===== config.mk =====
export PLATFORM = ihp-sg13g2
export DESIGN_NAME = pipelined_array_divider
export DESIGN_NICKNAME = d
export VERILOG_FILES = /design/src/rtl/div_pkg.sv /design/src/rtl/pipelined_array_divider_stage.sv /design/src/rtl/pipelined_array_divider.sv
export SDC_FILE = /design/constraint.sdc
export NUM_CORES = 1
export LEC_CHECK = 0
export BUFFER_PORTS_ARGS = -buffer_cell sg13g2_buf_2
export CAP_MARGIN = 20
export CELL_PAD_IN_SITES_DETAIL_PLACEMENT = 1
export CELL_PAD_IN_SITES_GLOBAL_PLACEMENT = 2
export CORE_MARGIN = 35
export CORE_UTILIZATION = 41
export DETAILED_ROUTE_END_ITERATION = 16
export PLACE_DENSITY_LB_ADDON = 0.1
export RECOVER_POWER = 50
export SETUP_SLACK_MARGIN = 0.3
export SLEW_MARGIN = 5
export SYNTH_ARGS = -nofsm -noshare
export SYNTH_HDL_FRONTEND = slang
export SYNTH_SLANG_ARGS = --single-unit

===== constraint.sdc =====
create_clock -name clk_i -period 8.4 [get_ports clk_i]
set_input_delay 0.42 -clock clk_i [delete_from_list [all_inputs] [get_ports clk_i]]
set_output_delay 0.42 -clock clk_i [all_outputs]
set_load 0.1 [all_outputs]

===== src/rtl/div_pkg.sv =====
// Shared types for the pipelined restoring divider: stage payload and widths.
// Optional DIVIDER_ZERO_FLAG_EN adds a divide-by-zero flag to the payload.
package div_pkg;

  localparam int DIV_DATA_WIDTH     = 16;
  localparam int DIV_PIPELINE_DEPTH = 4;
  localparam int DIV_REM_WIDTH      = DIV_DATA_WIDTH + 1;

  typedef struct packed {
    logic [DIV_REM_WIDTH-1:0]  rem;
    logic [DIV_DATA_WIDTH-1:0] dividend;
    logic [DIV_DATA_WIDTH-1:0] divisor;
    logic [DIV_DATA_WIDTH-1:0] quotient;
    logic                      valid;
`ifdef DIVIDER_ZERO_FLAG_EN
    logic                      zero;
`endif
  } div_payload_t;

  // A set MSB on the result means the subtraction borrowed.
  function automatic logic [DIV_REM_WIDTH-1:0] div_trial(
    input logic [DIV_REM_WIDTH-1:0]  rem,
    input logic [DIV_DATA_WIDTH-1:0] divisor
  );
    return rem - {1'b0, divisor};
  endfunction

endpackage


===== src/rtl/pipelined_array_divider_stage.sv =====
// Combinational restoring-division slice resolving STEPS quotient bits MSB-first.
module pipelined_array_divider_stage
  import div_pkg::*;
#(
  parameter int STEPS = 4
) (
  input  div_payload_t payload_i,
  output div_payload_t payload_o
);

  div_payload_t               work_s;
  logic [DIV_REM_WIDTH-1:0]   shifted_s;
  logic [DIV_REM_WIDTH-1:0]   trial_s;

  // Unrolled shift/subtract/restore steps.
  always_comb begin
    work_s    = payload_i;
    shifted_s = '0;
    trial_s   = '0;
    for (int i = 0; i < STEPS; i++) begin
      shifted_s       = {work_s.rem[DIV_DATA_WIDTH-1:0], work_s.dividend[DIV_DATA_WIDTH-1]};
      trial_s         = div_trial(shifted_s, work_s.divisor);
      work_s.dividend = {work_s.dividend[DIV_DATA_WIDTH-2:0], 1'b0};
      if (trial_s[DIV_DATA_WIDTH] == 1'b0) begin
        work_s.rem      = trial_s;
        work_s.quotient = {work_s.quotient[DIV_DATA_WIDTH-2:0], 1'b1};
      end else begin
        work_s.rem      = shifted_s;
        work_s.quotient = {work_s.quotient[DIV_DATA_WIDTH-2:0], 1'b0};
      end
    end
    payload_o = work_s;
  end

endmodule


===== src/rtl/pipelined_array_divider.sv =====
// Fully pipelined unsigned restoring divider; owns all stage registers.
// Build option DIVIDER_ZERO_FLAG_EN adds divide_by_zero_o. DATA_WIDTH must match div_pkg.
module pipelined_array_divider
  import div_pkg::*;
#(
  parameter int DATA_WIDTH     = DIV_DATA_WIDTH,
  parameter int PIPELINE_DEPTH = DIV_PIPELINE_DEPTH
) (
  input  logic                  clk_i,
  input  logic                  rst_n_i,
  input  logic                  clk_en_i,
  input  logic [DATA_WIDTH-1:0] dividend_i,
  input  logic [DATA_WIDTH-1:0] divisor_i,
  input  logic                  data_valid_i,
  output logic [DATA_WIDTH-1:0] quotient_o,
  output logic [DATA_WIDTH-1:0] remainder_o,
  output logic                  data_valid_o
`ifdef DIVIDER_ZERO_FLAG_EN
  ,
  output logic                  divide_by_zero_o
`endif
);

  localparam int QUOTIENT_PER_STAGE = DATA_WIDTH / PIPELINE_DEPTH;

  div_payload_t entry_s;
  div_payload_t stage_in_s  [PIPELINE_DEPTH];
  div_payload_t stage_out_s [PIPELINE_DEPTH];
  div_payload_t stage_r     [PIPELINE_DEPTH];
  logic         unused_last_s;

  // Stage 0 starts from a zero partial remainder and the raw operands.
  always_comb begin
    entry_s          = '0;
    entry_s.dividend = dividend_i;
    entry_s.divisor  = divisor_i;
    entry_s.valid    = data_valid_i;
`ifdef DIVIDER_ZERO_FLAG_EN
    entry_s.zero     = (divisor_i == {DATA_WIDTH{1'b0}});
`endif
  end

  for (genvar g = 0; g < PIPELINE_DEPTH; g++) begin : g_stage
    if (g == 0) begin : g_first
      assign stage_in_s[g] = entry_s;
    end else begin : g_rest
      assign stage_in_s[g] = stage_r[g-1];
    end

    pipelined_array_divider_stage #(
      .STEPS(QUOTIENT_PER_STAGE)
    ) u_stage (
      .payload_i(stage_in_s[g]),
      .payload_o(stage_out_s[g])
    );
  end

  // Stage registers; data loads regardless of valid, everything holds when stalled.
  always_ff @(posedge clk_i or negedge rst_n_i) begin
    if (!rst_n_i) begin
      for (int k = 0; k < PIPELINE_DEPTH; k++) begin
        stage_r[k] <= '0;
      end
    end else if (clk_en_i) begin
      for (int k = 0; k < PIPELINE_DEPTH; k++) begin
        stage_r[k] <= stage_out_s[k];
      end
    end
  end

  assign quotient_o   = stage_r[PIPELINE_DEPTH-1].quotient;
  assign remainder_o  = stage_r[PIPELINE_DEPTH-1].rem[DATA_WIDTH-1:0];
  assign data_valid_o = stage_r[PIPELINE_DEPTH-1].valid;
`ifdef DIVIDER_ZERO_FLAG_EN
  assign divide_by_zero_o = stage_r[PIPELINE_DEPTH-1].zero;
`endif

  // Exhausted dividend, divisor and the remainder guard bit are dead at the last stage.
  assign unused_last_s = ^{stage_r[PIPELINE_DEPTH-1].rem[DATA_WIDTH],
                           stage_r[PIPELINE_DEPTH-1].dividend,
                           stage_r[PIPELINE_DEPTH-1].divisor};

endmodule


==> results of run 1 <==
-- cell usage after synthesis, types with 2 or more instances --
cell type        number  share of area [%]
sg13g2_inv_2          9               0.19
sg13g2_or4_1         15               0.63
sg13g2_inv_1        101                1.6
sg13g2_a21oi_1      152                4.0
sg13g2_nor4_2         8               0.51
sg13g2_nor2_2        10               0.32
sg13g2_and3_2         2              0.074
sg13g2_nand2b_1      56                1.5
sg13g2_a21oi_2        9               0.38
sg13g2_nand3b_1      13               0.48
sg13g2_and3_1        36                1.3
sg13g2_mux2_1       120                6.3
sg13g2_a21o_1        62                2.3
sg13g2_nor2_1       242                5.1
sg13g2_a21o_2         2              0.085
sg13g2_nand2_2        3              0.095
sg13g2_nand4_1       51                1.6
sg13g2_buf_16         2               0.26
sg13g2_o21ai_1      227                6.0
sg13g2_or2_1         30               0.79
sg13g2_nand3_1      107                2.8
sg13g2_buf_8         16                1.1
sg13g2_buf_4         53                2.2
sg13g2_buf_1        172                3.6
sg13g2_nand2b_2       2              0.085
sg13g2_nor3_2         3               0.14
sg13g2_xnor2_1      238                 10
sg13g2_and4_1        23               0.97
sg13g2_nor4_1        46                1.5
sg13g2_nor2b_1       38                1.0
sg13g2_or3_1         31                1.1
sg13g2_buf_2         90                2.4
sg13g2_nor3_1        83                2.2
sg13g2_and2_1        46                1.2
sg13g2_dfrbpq_1     168                 24
sg13g2_a221oi_1      81                3.4
sg13g2_nand2_1      247                5.2
sg13g2_xor2_1        47                2.0
sg13g2_a22oi_1       39                1.2
-- logic make-up (layout without fill, tap and decap cells) --
group	after synthesis	count (layout)	synth area share, %
AOI/OAI and AO/OA	572	572	17.4
buffers and inverters	443	552	11.4
muxes	121	121	6.40
and+or+nand+nor	1094	1094	28.8
DFF	168	168	24.0
xor gates and xnor gates	285	285	12.0
-- critical path: cells and delay by family (launching register included) --
| kind | cells | cell delay (ns) |
|---|---|---|
| mux | 2 | 0.30 |
| buf+inv | 12 | 1.35 |
| compound gates | 23 | 3.42 |
| xor+xnor | 2 | 0.26 |
| flops | 1 | 0.23 |
| simple gates | 14 | 1.99 |
-- routing by layer --
layer	global-route usage, %	up-vias
Metal5	0	-
Metal4	0.0621	0
Metal3	15.1	319
Metal2	20.5	9043
Metal1	-	9522
-- cells in the final DEF (no fill, tap or decap), types with 20 or more instances in the layout --
cell type | Yosys | final
sg13g2_a21o_1 | 62 | 61
sg13g2_a21oi_1 | 152 | 146
sg13g2_a221oi_1 | 81 | 81
sg13g2_a22oi_1 | 39 | 39
sg13g2_and2_1 | 46 | 45
sg13g2_and3_1 | 36 | 34
sg13g2_and4_1 | 23 | 20
sg13g2_buf_1 | 172 | 290
sg13g2_buf_16 | 2 | 49
sg13g2_buf_2 | 90 | 91
sg13g2_dfrbpq_1 | 168 | 168
sg13g2_inv_1 | 101 | 109
sg13g2_mux2_1 | 120 | 120
sg13g2_nand2_1 | 247 | 247
sg13g2_nand2b_1 | 56 | 56
sg13g2_nand3_1 | 107 | 107
sg13g2_nand4_1 | 51 | 51
sg13g2_nor2_1 | 242 | 239
sg13g2_nor2b_1 | 38 | 37
sg13g2_nor3_1 | 83 | 81
sg13g2_nor4_1 | 46 | 43
sg13g2_o21ai_1 | 227 | 227
sg13g2_or2_1 | 30 | 30
sg13g2_or3_1 | 31 | 30
sg13g2_xnor2_1 | 238 | 238
sg13g2_xor2_1 | 47 | 47
-- stage by stage --
step	setup WS (ns)	cells	instance area [sq um]	util [%]
after floorplan	1.73	2683	34400	-
final	0.694	2792	36400	44.4
after detailed placement	-0.0486	2647	33300	40.7
after global placement	0.264	2647	33300	40.7
after global routing	0.163	2792	36400	44.4
after CTS	0.313	2718	35700	43.6
-- sequential cells by signal (all words and copies together), names as in the netlist --
signal and cells:
data_valid_o 1, quotient_o 16, remainder_o 16, stage_in_s 135
-- worst max path at each step --
stage | from | endpoint | slack, ns | cells past startpoint
6_report | stage_in_s[114] | stage_in_s[50] | 0.69 | 53
2_1_floorplan | stage_in_s[19] | remainder_o[2] | 1.73 | 59
3_3_place_gp | stage_in_s[23] | remainder_o[4] | 0.26 | 44
5_1_grt | stage_in_s[114] | stage_in_s[50] | 0.16 | 50
3_5_place_dp | stage_in_s[114] | stage_in_s[63] | -0.05 | 46
4_1_cts | stage_in_s[61] | remainder_o[2] | 0.31 | 46
-- layout make-up --
type,count,area [sq um]
clock buffers,49,2220
fillers,6005,45500
repair buffers,385,2990
inverters,110,615
flip-flops and latches,168,8230
multi-input cells,2072,22300
clock inverters,8,43.5
-- repair_timing --
item                                   in CTS  in global routing
hold buffers                                0                  0
setup endpoints to repair                  34                 34
endpoints found under the hold margin       0                  0
setup buffers                              14                 74
pin swaps                                   8                 50
resized for setup                           3                 33
==> impl_summary.md, run 1 <==
Status
The flow ran to the end, but the final reports show violations. The checks that failed: max-fanout violations.

Routing
The wire length reported by the detailed router is 88700 um. The wire length on Metal2 is 45700 um. The routed design uses 41200 um of Metal3 wire. The count of routing violations after the opening detailed-route iteration is 1070. The highest layer used for signal routing is Metal4. The average via count per standard cell is 6.76. The post-detailed-route DRC marker count is 0. Dividing the detail-routed wire length by the instance count gives 31.8 um. Detailed routing placed a total of 1850 um of wire on Metal4. The first detailed-routing pass ran for 4 iterations. For this block, the via count after detailed routing is 18.9k. The count of nets left with antenna violations once routing finished came out at 0.

Die
The die area is 129000 sq um. The number of placed I/O pins is 69. The tap cell instance count is 0.

The die is 359 um tall. The die span in x is 359 um. The standard cell core area is 81900 sq um. The row count is 75. Once the floorplan was initialized, standard cells occupied 41.9% of the core.

GRT
Global routing used 8.79% of the available tracks. The largest net degree at the start of global routing is 17. The number of antenna violations at the first check in global routing is 0. The total congestion overflow after global routing is 0.

The via count of the first global-routing pass is 19.3k. The first-pass GRT wire length is 135000 um.

Place
The congestion estimate from routability-driven global placement came to 0.495. The count of buffers added on input and output ports is 68. The wire-length estimate of the detail-placed layout is 72400 um.

Setup path
The worst setup path is captured at a flop. By instance count, the cell type seen most on the critical path is sg13g2_a221oi_1. In this run the critical register-to-register path is launched from stage_in_s[114].

On the critical path, the stage with the largest delay is an instance of sg13g2_o21ai_1. Measured in cells, the most critical reg-to-reg path has a length of 53. The end of the worst register-to-register path is stage_in_s[50]. The startpoint class of the critical path is a flop. The internal reg-to-reg setup slack is 0.69 ns. Along the worst path, the maximum fanout reaches 8.

STA puts the critical path data required time at 8.57 ns. The largest single stage delay on the critical path is 0.36 ns. The class of the most critical setup path is flop to flop.

The arrival time of the worst setup path is 7.88 ns.

Worst hold path
The startpoint identified for the worst hold timing path is dividend_i[11]. The worst hold path belongs to the class input pin to flop. For hold timing, the worst endpoint is stage_in_s[180].

The number of cells on the worst hold path is 3.

Synth
The synthesized flop and latch total is 168. For this run, the register share of the synthesized area comes to 24.0%. The leading register cell type out of synthesis is sg13g2_dfrbpq_1. A synthesized cell averages 12.8 sq um. In the synthesized netlist, the number of instances is 2683. The count of different cell masters after synthesis is 42.

The synthesized netlist net count is 2719. The synthesized netlist occupies a cell area of 34400 sq um. For this run, the number of Yosys warnings is 1.

Timing
The share of the cycle needed by the critical path after routing is 91.7%. The post-layout minimum cycle time is 7.71 ns. The total count of max-transition violations in the final report was 0. The final count of hold timing violations is 0. On the final layout, the worst hold slack is 0.279 ns. The number of setup violations in the final report is 0. In the final timing run, aggregate negative setup slack is 0 ns. For the pin with the worst max-slew slack, the measured transition is 0.523 ns. The number of max-fanout violations in the final report came to 1. The setup skew after layout is 0.0326 ns. In this run the tightest slew margin relative to its limit is 79.1%. Static timing analysis puts the maximum clock frequency at 0.130 GHz.

Setup repair after global routing could not meet its margin everywhere.

Clock tree
The clock slew seen by the registers of the worst setup and hold paths is 0.02 ns. Clock tree synthesis found a total of 168 sinks. The H-tree level count is 5.

The root buffer cell chosen for the clock tree is sg13g2_buf_16. The number of CTS-inserted buffers is 49. TritonCTS built the clock tree. The maximum buffer depth of the clock tree is 3. The clock reaches the later pin of the worst-skew pair after 0.32 ns.

Final layout
The number of antenna diodes in the final layout is 0. The area added between synthesis and finish is 5.99%. The number of nets in the final layout is 2822. The layout cell share with drive strength beyond 1 is 7.81%.

Job
The count of max-cap constraint violations is 0.
Power of run 1 is not shown: default switching activity piles up to over one toggle a cycle in this logic, so the estimate is an artifact.
==> inputs of run 2 (changes only) <==
Settings changed: BUFFER_PORTS_ARGS -buffer_cell sg13g2_buf_2 to -buffer_cell sg13g2_buf_4.
==> run 2 against run 1 <==
The run still ends with max-fanout violations unresolved; die area unchanged; register-to-register slack got worse by 0.04 ns; cell area increased by 1.4%; maximum frequency is 0.46% lower; setup slack lost 0.036 ns; non-clock buffer count increased by 8; count of clock-buffer cells in the layout unchanged; critical path depth down 3; cell count is 0.29% higher; critical path type unchanged; largest cell class unchanged.
==> impl_summary.md, run 2 (synthesis gave the netlist of run 1 again) <==
Final layout
In the layout the commonest cells are 295 x sg13g2_buf_1, 247 x sg13g2_nand2_1, 240 x sg13g2_nor2_1. The most frequent standard cell in the layout excluding fill and tap cells is sg13g2_buf_1. The number of nets in the final layout is 2830.

The register with the most flip-flops in the layout has 135 of them. The final instance area is 36900 sq um. The count of cells in the finished layout, fillers not included, comes to 2800. The layout cell share with drive strength beyond 1 is 8.21%.

Compared with the post-synthesis result, the final layout area differs by 7.45%. 0 antenna diodes ended up in the layout.

Clock tree
The clock root buffer is sg13g2_buf_16. The TritonCTS clock tree is done. CTS saw 168 sinks.

The number of CTS-inserted buffers is 49. Clock-pin slew was measured on the worst setup and hold paths at 0.02 ns. The clock passes through at most 3 buffers.

The H-tree level count is 5. The clock reaches the later pin of the worst-skew pair after 0.31 ns.

GRT
The first global-routing pass estimated 138000 um of wire. The via count of the first global-routing pass is 19.3k. The number of antenna violations at the first check in global routing came to 0.

Entering global routing, the biggest net connects 17 pins. For this run, the total global-route usage over all layers was measured as 9.05%. The total congestion overflow after global routing is 0.

Timing
After layout, the minimum clock period comes to 7.74 ns. Setup total negative slack on the finished layout was measured at 0 ns. The total count of max-transition violations in the final report is 0. The final count of hold timing violations was 0. For the final database, setup skew stands at 0.0167 ns. For the pin with the worst max-slew slack, the measured transition is 0.493 ns. The number of max-fanout violations in the final report is 1. Setup repair after global routing could not meet its margin everywhere. The headroom to the max-slew limit is 80.3%.

The timing-limited maximum frequency is 0.129 GHz. The final hold slack is 0.281 ns. The share of the cycle needed by the critical path after routing is 92.2%.

Setup violations remaining at the end of the flow were counted as 0.

Setup path
The end of the worst register-to-register path is stage_in_s[50]. The number of cells traversed by the worst register-to-register path is 50. The most frequent cell on the critical path is sg13g2_a221oi_1. In this run the worst setup path begins at stage_in_s[114].

The type of destination of the critical path is a flop. At the worst endpoint, the required time is 8.57 ns. The launch point of the worst reg-to-reg path is stage_in_s[114].

The startpoint class of the critical path is a flop. For this run, the slowest stage of the critical path takes 0.29 ns. The critical path ends at stage_in_s[50].

The critical path is of the flop to flop type. The arrival time of the worst setup path is 7.92 ns. The largest fanout on the critical path is 8. The cell at the slowest stage of the critical path is sg13g2_a221oi_1.

The worst register-to-register path has a setup slack of 0.66 ns.

Status
The run finished, with violations left. The final reports fail on max-fanout violations.

Die
The tap cell instance count is 0. For this design the top-level I/O count stands at 69. The initial core utilization is 41.9%. The floorplan step set the die height to 359 um. The standard cell core area is 81900 sq um. In this run the horizontal extent of the chip is 359 um. The floorplan step defined a die boundary enclosing 129000 sq um. The row count is 75.

Routing
The count of nets left with antenna violations once routing finished came out at 0. For this block, the initial DRC count from the detailed router was 1020. The wire length reported by the detailed router is 91300 um. The post-detailed-route DRC marker count is 0.

The routed layout has 19.2k vias. The detailed-route wire length per cell is 32.6 um. For this run, the detailed router's first-pass iteration total came to 5.

The average via count per standard cell is 6.84.

Worst hold path
The worst min-delay path class is input pin to flop. The number of cells on the worst hold path is 3.

Place
The post-DP HPWL is 73800 um. Routability-driven placement finished with a final weighted congestion of 0.497. In this run the tool buffered the top-level ports with 68 buffer cells. The number of placed instances with taps included is 2652. Summing all placed instances gives a cell area of 33700 sq um.

Job
The count of max-cap constraint violations is 0.
run 2: cell count changes in the layout (fill, tap and decap cells not counted), sizes merged:
cell  previous run  this run
buf            434       442
run 2: timing repair:
action                                  in CTS  in global routing
endpoints found under the setup margin      33                 34
setup buffers                               10                 81
hold endpoints to repair                     0                  0
pin swaps                                    6                 52
hold buffers                                 0                  0
resized for setup                            2                 41
run 2: cell type report:
cell class | instances | area [sq um]
timing repair buffer | 393 | 3400
clock inverter | 8 | 43.5
inverter | 110 | 615
sequential | 168 | 8230
fill | 5981 | 45000
multi-input combinational | 2072 | 22400
clock buffer | 49 | 2220
run 2: critical path, delay by kind of cell (launching register included):
kind	cells	cell delay, ns
AO/OA/AOI/OAI	19	2.90
AND/OR/NAND/NOR	14	2.08
buffers and inverters	10	1.29
multiplexers	3	0.44
flip-flops	1	0.25
XOR/XNOR	4	0.67
run 2: stage by stage:
| step | utilization [%] | setup slack [ns] |
|---|---|---|
| 2_1_floorplan | - | 1.73 |
| 3_3_place_gp | 41.2 | 0.398 |
| 3_5_place_dp | 41.2 | 0.146 |
| 4_1_cts | 44.1 | 0.315 |
| 5_1_grt | 45.1 | 0.148 |
| 6_report | 45.1 | 0.659 |
run 2: layer usage:
metal   vias to the layer above  wire, um  global-route usage (%)
Metal4                       14      2370                   0.118
Metal5                        -       107                       0
Metal2                     9166     46300                    21.2
Metal3                      449     42500                    15.4
Metal1                     9536         -                       -
run 2: worst min path at each step:
stage | startpoint | to
finish | dividend_i[11] | stage_in_s[180]
global placement | stage_in_s[133] | stage_in_s[133]
floorplan | stage_in_s[176] | stage_in_s[114]
global route | dividend_i[11] | stage_in_s[180]
CTS | dividend_i[11] | stage_in_s[180]
detailed placement | stage_in_s[133] | stage_in_s[133]
Power of run 2 is left out for the same reason.
==> inputs of run 3 (changes only) <==
Settings changed: BUFFER_PORTS_ARGS -buffer_cell sg13g2_buf_4 to -buffer_cell sg13g2_buf_2, PLACE_DENSITY set to 0.89, PLACE_DENSITY_LB_ADDON 0.1 to unset.
==> run 3 against run 2 <==
The flow still finishes with violations (max-fanout violations); sequential cell count unchanged; cell area decreased by 0.10%; hold slack improved by 0.010 ns; first-iteration DRC count increased by 32%; maximum frequency increased by 0.35%; register-to-register slack improved by 0.03 ns; via count increased by 3.4%; critical path depth increased by 1; global-route usage decreased by 0.24 points; wire length decreased by 1.2%; highest routed layer unchanged.
==> impl_summary.md, run 3 (synthesis gave the netlist of run 1 again) <==
Worst hold path
Counting instances, the worst hold path has a depth of 2. The min-delay analysis places its worst path in the category flop to flop.

GRT
The total congestion overflow after global routing is 0. The first-pass GRT wire length is 137000 um. The via count of the first global-routing pass is 19.5k. The overall fraction of global-route tracks in use is 8.80%. The largest net degree at the start of global routing is 17. The number of antenna violations at the first check in global routing is 0.

Final layout
The area added between synthesis and finish is 7.34%. In the layout the commonest cells are 344 x sg13g2_buf_1, 243 x sg13g2_nand2_1, 239 x sg13g2_nor2_1. The layout cell share with drive strength beyond 1 is 7.83%. The register with the most flip-flops in the layout has 135 of them. The number of diodes is 0.

The most frequent standard cell in the layout excluding fill and tap cells is sg13g2_buf_1. The number of nets in the final layout is 2864.

Setup path
The number of cells traversed by the worst register-to-register path is 51. The internal reg-to-reg setup slack is 0.69 ns. The critical path in this run is classified as flop to flop. The most frequent cell on the critical path is sg13g2_a221oi_1. The most critical setup path has its startpoint at stage_in_s[87]. The critical path ends at stage_in_s[50]. STA puts the critical path data required time at 8.57 ns. The end of the worst register-to-register path is stage_in_s[50]. The largest individual stage delay along the critical path comes from the cell sg13g2_or3_2. The arrival time of the worst setup path is 7.89 ns. The worst setup path is launched from a flop.

The type of destination of the critical path is a flop. The launch point of the worst reg-to-reg path is stage_in_s[87]. On the worst path, the slowest cell contributes a delay of 0.25 ns.

The largest fanout on the critical path is 6.

Timing
Setup repair after global routing could not meet its margin everywhere. The slack of the critical path is 0.686 ns. Between clock sinks in the finished design, the worst skew comes to 0.0209 ns.

The final count of hold timing violations is 0. The number of setup violations in the final report is 0. The post-layout minimum cycle time is 7.71 ns. The number of max-fanout violations in the final report is 1. The timing-limited maximum frequency is 0.130 GHz.

Headroom to the max-slew limit came out at 79.6%. The final hold slack is 0.291 ns. The total count of max-transition violations in the final report is 0.

The slew at the pin closest to its max-slew limit is 0.512 ns. The share of the cycle needed by the critical path after routing is 91.8%.

Place
The number of I/O port buffers is 68. The minimum setup slack after placement is -0.403 ns. The post-DP HPWL is 70200 um.

Routability-driven placement finished with a final weighted congestion of 0.515.

Die
69 I/O pins were placed. The vertical extent of the die is 359 um. The tap cell instance count is 0.

The die is 359 um wide. The initial utilization of the core area, before any placement, comes to 41.9%. The die area is 129000 sq um. The core region is 81900 sq um. In this run the core area contains 75 standard-cell rows.

Routing
Dividing the detail-routed wire length by the instance count gives 31.8 um. In the routed design, unresolved DRC markers number 0. The wire length reported by the detailed router is 90200 um.

The count of routing violations after the opening detailed-route iteration is 1347. The remaining antenna violation count after routing is 0. For this run, the detailed router's first-pass iteration total came to 5.

Detailed routing inserted a total of 19.8k vias. Using the TritonRoute via totals, the vias-per-cell ratio works out to 6.99.

Clock tree
The number of CTS-inserted buffers is 49. TritonCTS built the clock tree. The tree is rooted in a sg13g2_buf_16. The source-to-sink clock delay at the later pin of the worst-skew pair is 0.31 ns. The clock tree synthesis step divided the H-tree into 5 levels. The number of hold buffers added after cts is 0.

After clock tree synthesis, the clock-pin slew on the worst setup and hold paths is 0.02 ns. The clock passes through at most 3 buffers. The number of clock sinks seen by CTS is 168.

Job
The count of max-cap constraint violations is 0.

Status
The run finished, with violations left. The checks that failed: max-fanout violations.
## run 3: per-layer routing
layer	vias to the layer above	GRT usage [%]	wire length, um
Metal5	-	0.0159	121
Metal4	18	0.245	4350
Metal3	688	14.1	39700
Metal2	9497	21.6	46100
Metal1	9608	-	-
## run 3: area by class of cell
cell class                      instances  area [sq um]
Timing Repair Buffer                  427          3370
Clock buffer                           49          2220
Multi-Input combinational cell       2072         22400
Inverter                              110           617
Clock inverter                          8          43.5
Fill cell                            6044         45000
Sequential cell                       168          8240
## run 3: per-stage QoR
| stage | instances | area, sq um | util, % | setup TNS, ns |
|---|---|---|---|---|
| 2_1_floorplan | 2683 | 34400 | - | 0 |
| 3_3_place_gp | 2633 | 33200 | 40.6 | -1.07 |
| 3_5_place_dp | 2633 | 33200 | 40.6 | -7.75 |
| 4_1_cts | 2723 | 35900 | 43.8 | 0 |
| 5_1_grt | 2834 | 36900 | 45.0 | 0 |
| 6_report | 2834 | 36900 | 45.0 | 0 |
## run 3: worst min-delay path by stage
stage / start / slack, ns / end
floorplan: stage_in_s[176] / 0.26 / stage_in_s[114]
global placement: stage_in_s[89] / 0.27 / stage_in_s[23]
detailed placement: stage_in_s[109] / 0.28 / stage_in_s[47]
CTS: dividend_i[11] / 0.23 / stage_in_s[180]
global route: dividend_i[11] / 0.21 / stage_in_s[180]
finish: remainder_o[7] / 0.29 / remainder_o[7]
## run 3: what timing repair did
action	in CTS	in global routing
pin swaps	20	77
cloned	0	0
setup endpoints to repair	34	34
resized for setup	10	52
setup buffers	33	111
## run 3: critical path, delay by kind of cell, from the launching register on
kind | cells | cell delay (ns)
flip-flops | 1 | 0.23
AND/OR/NAND/NOR | 18 | 2.46
multiplexers | 3 | 0.45
AO/OA/AOI/OAI | 15 | 2.35
XOR/XNOR | 4 | 0.73
buffers and inverters | 11 | 1.34
Power of run 3 is left out for the same reason.
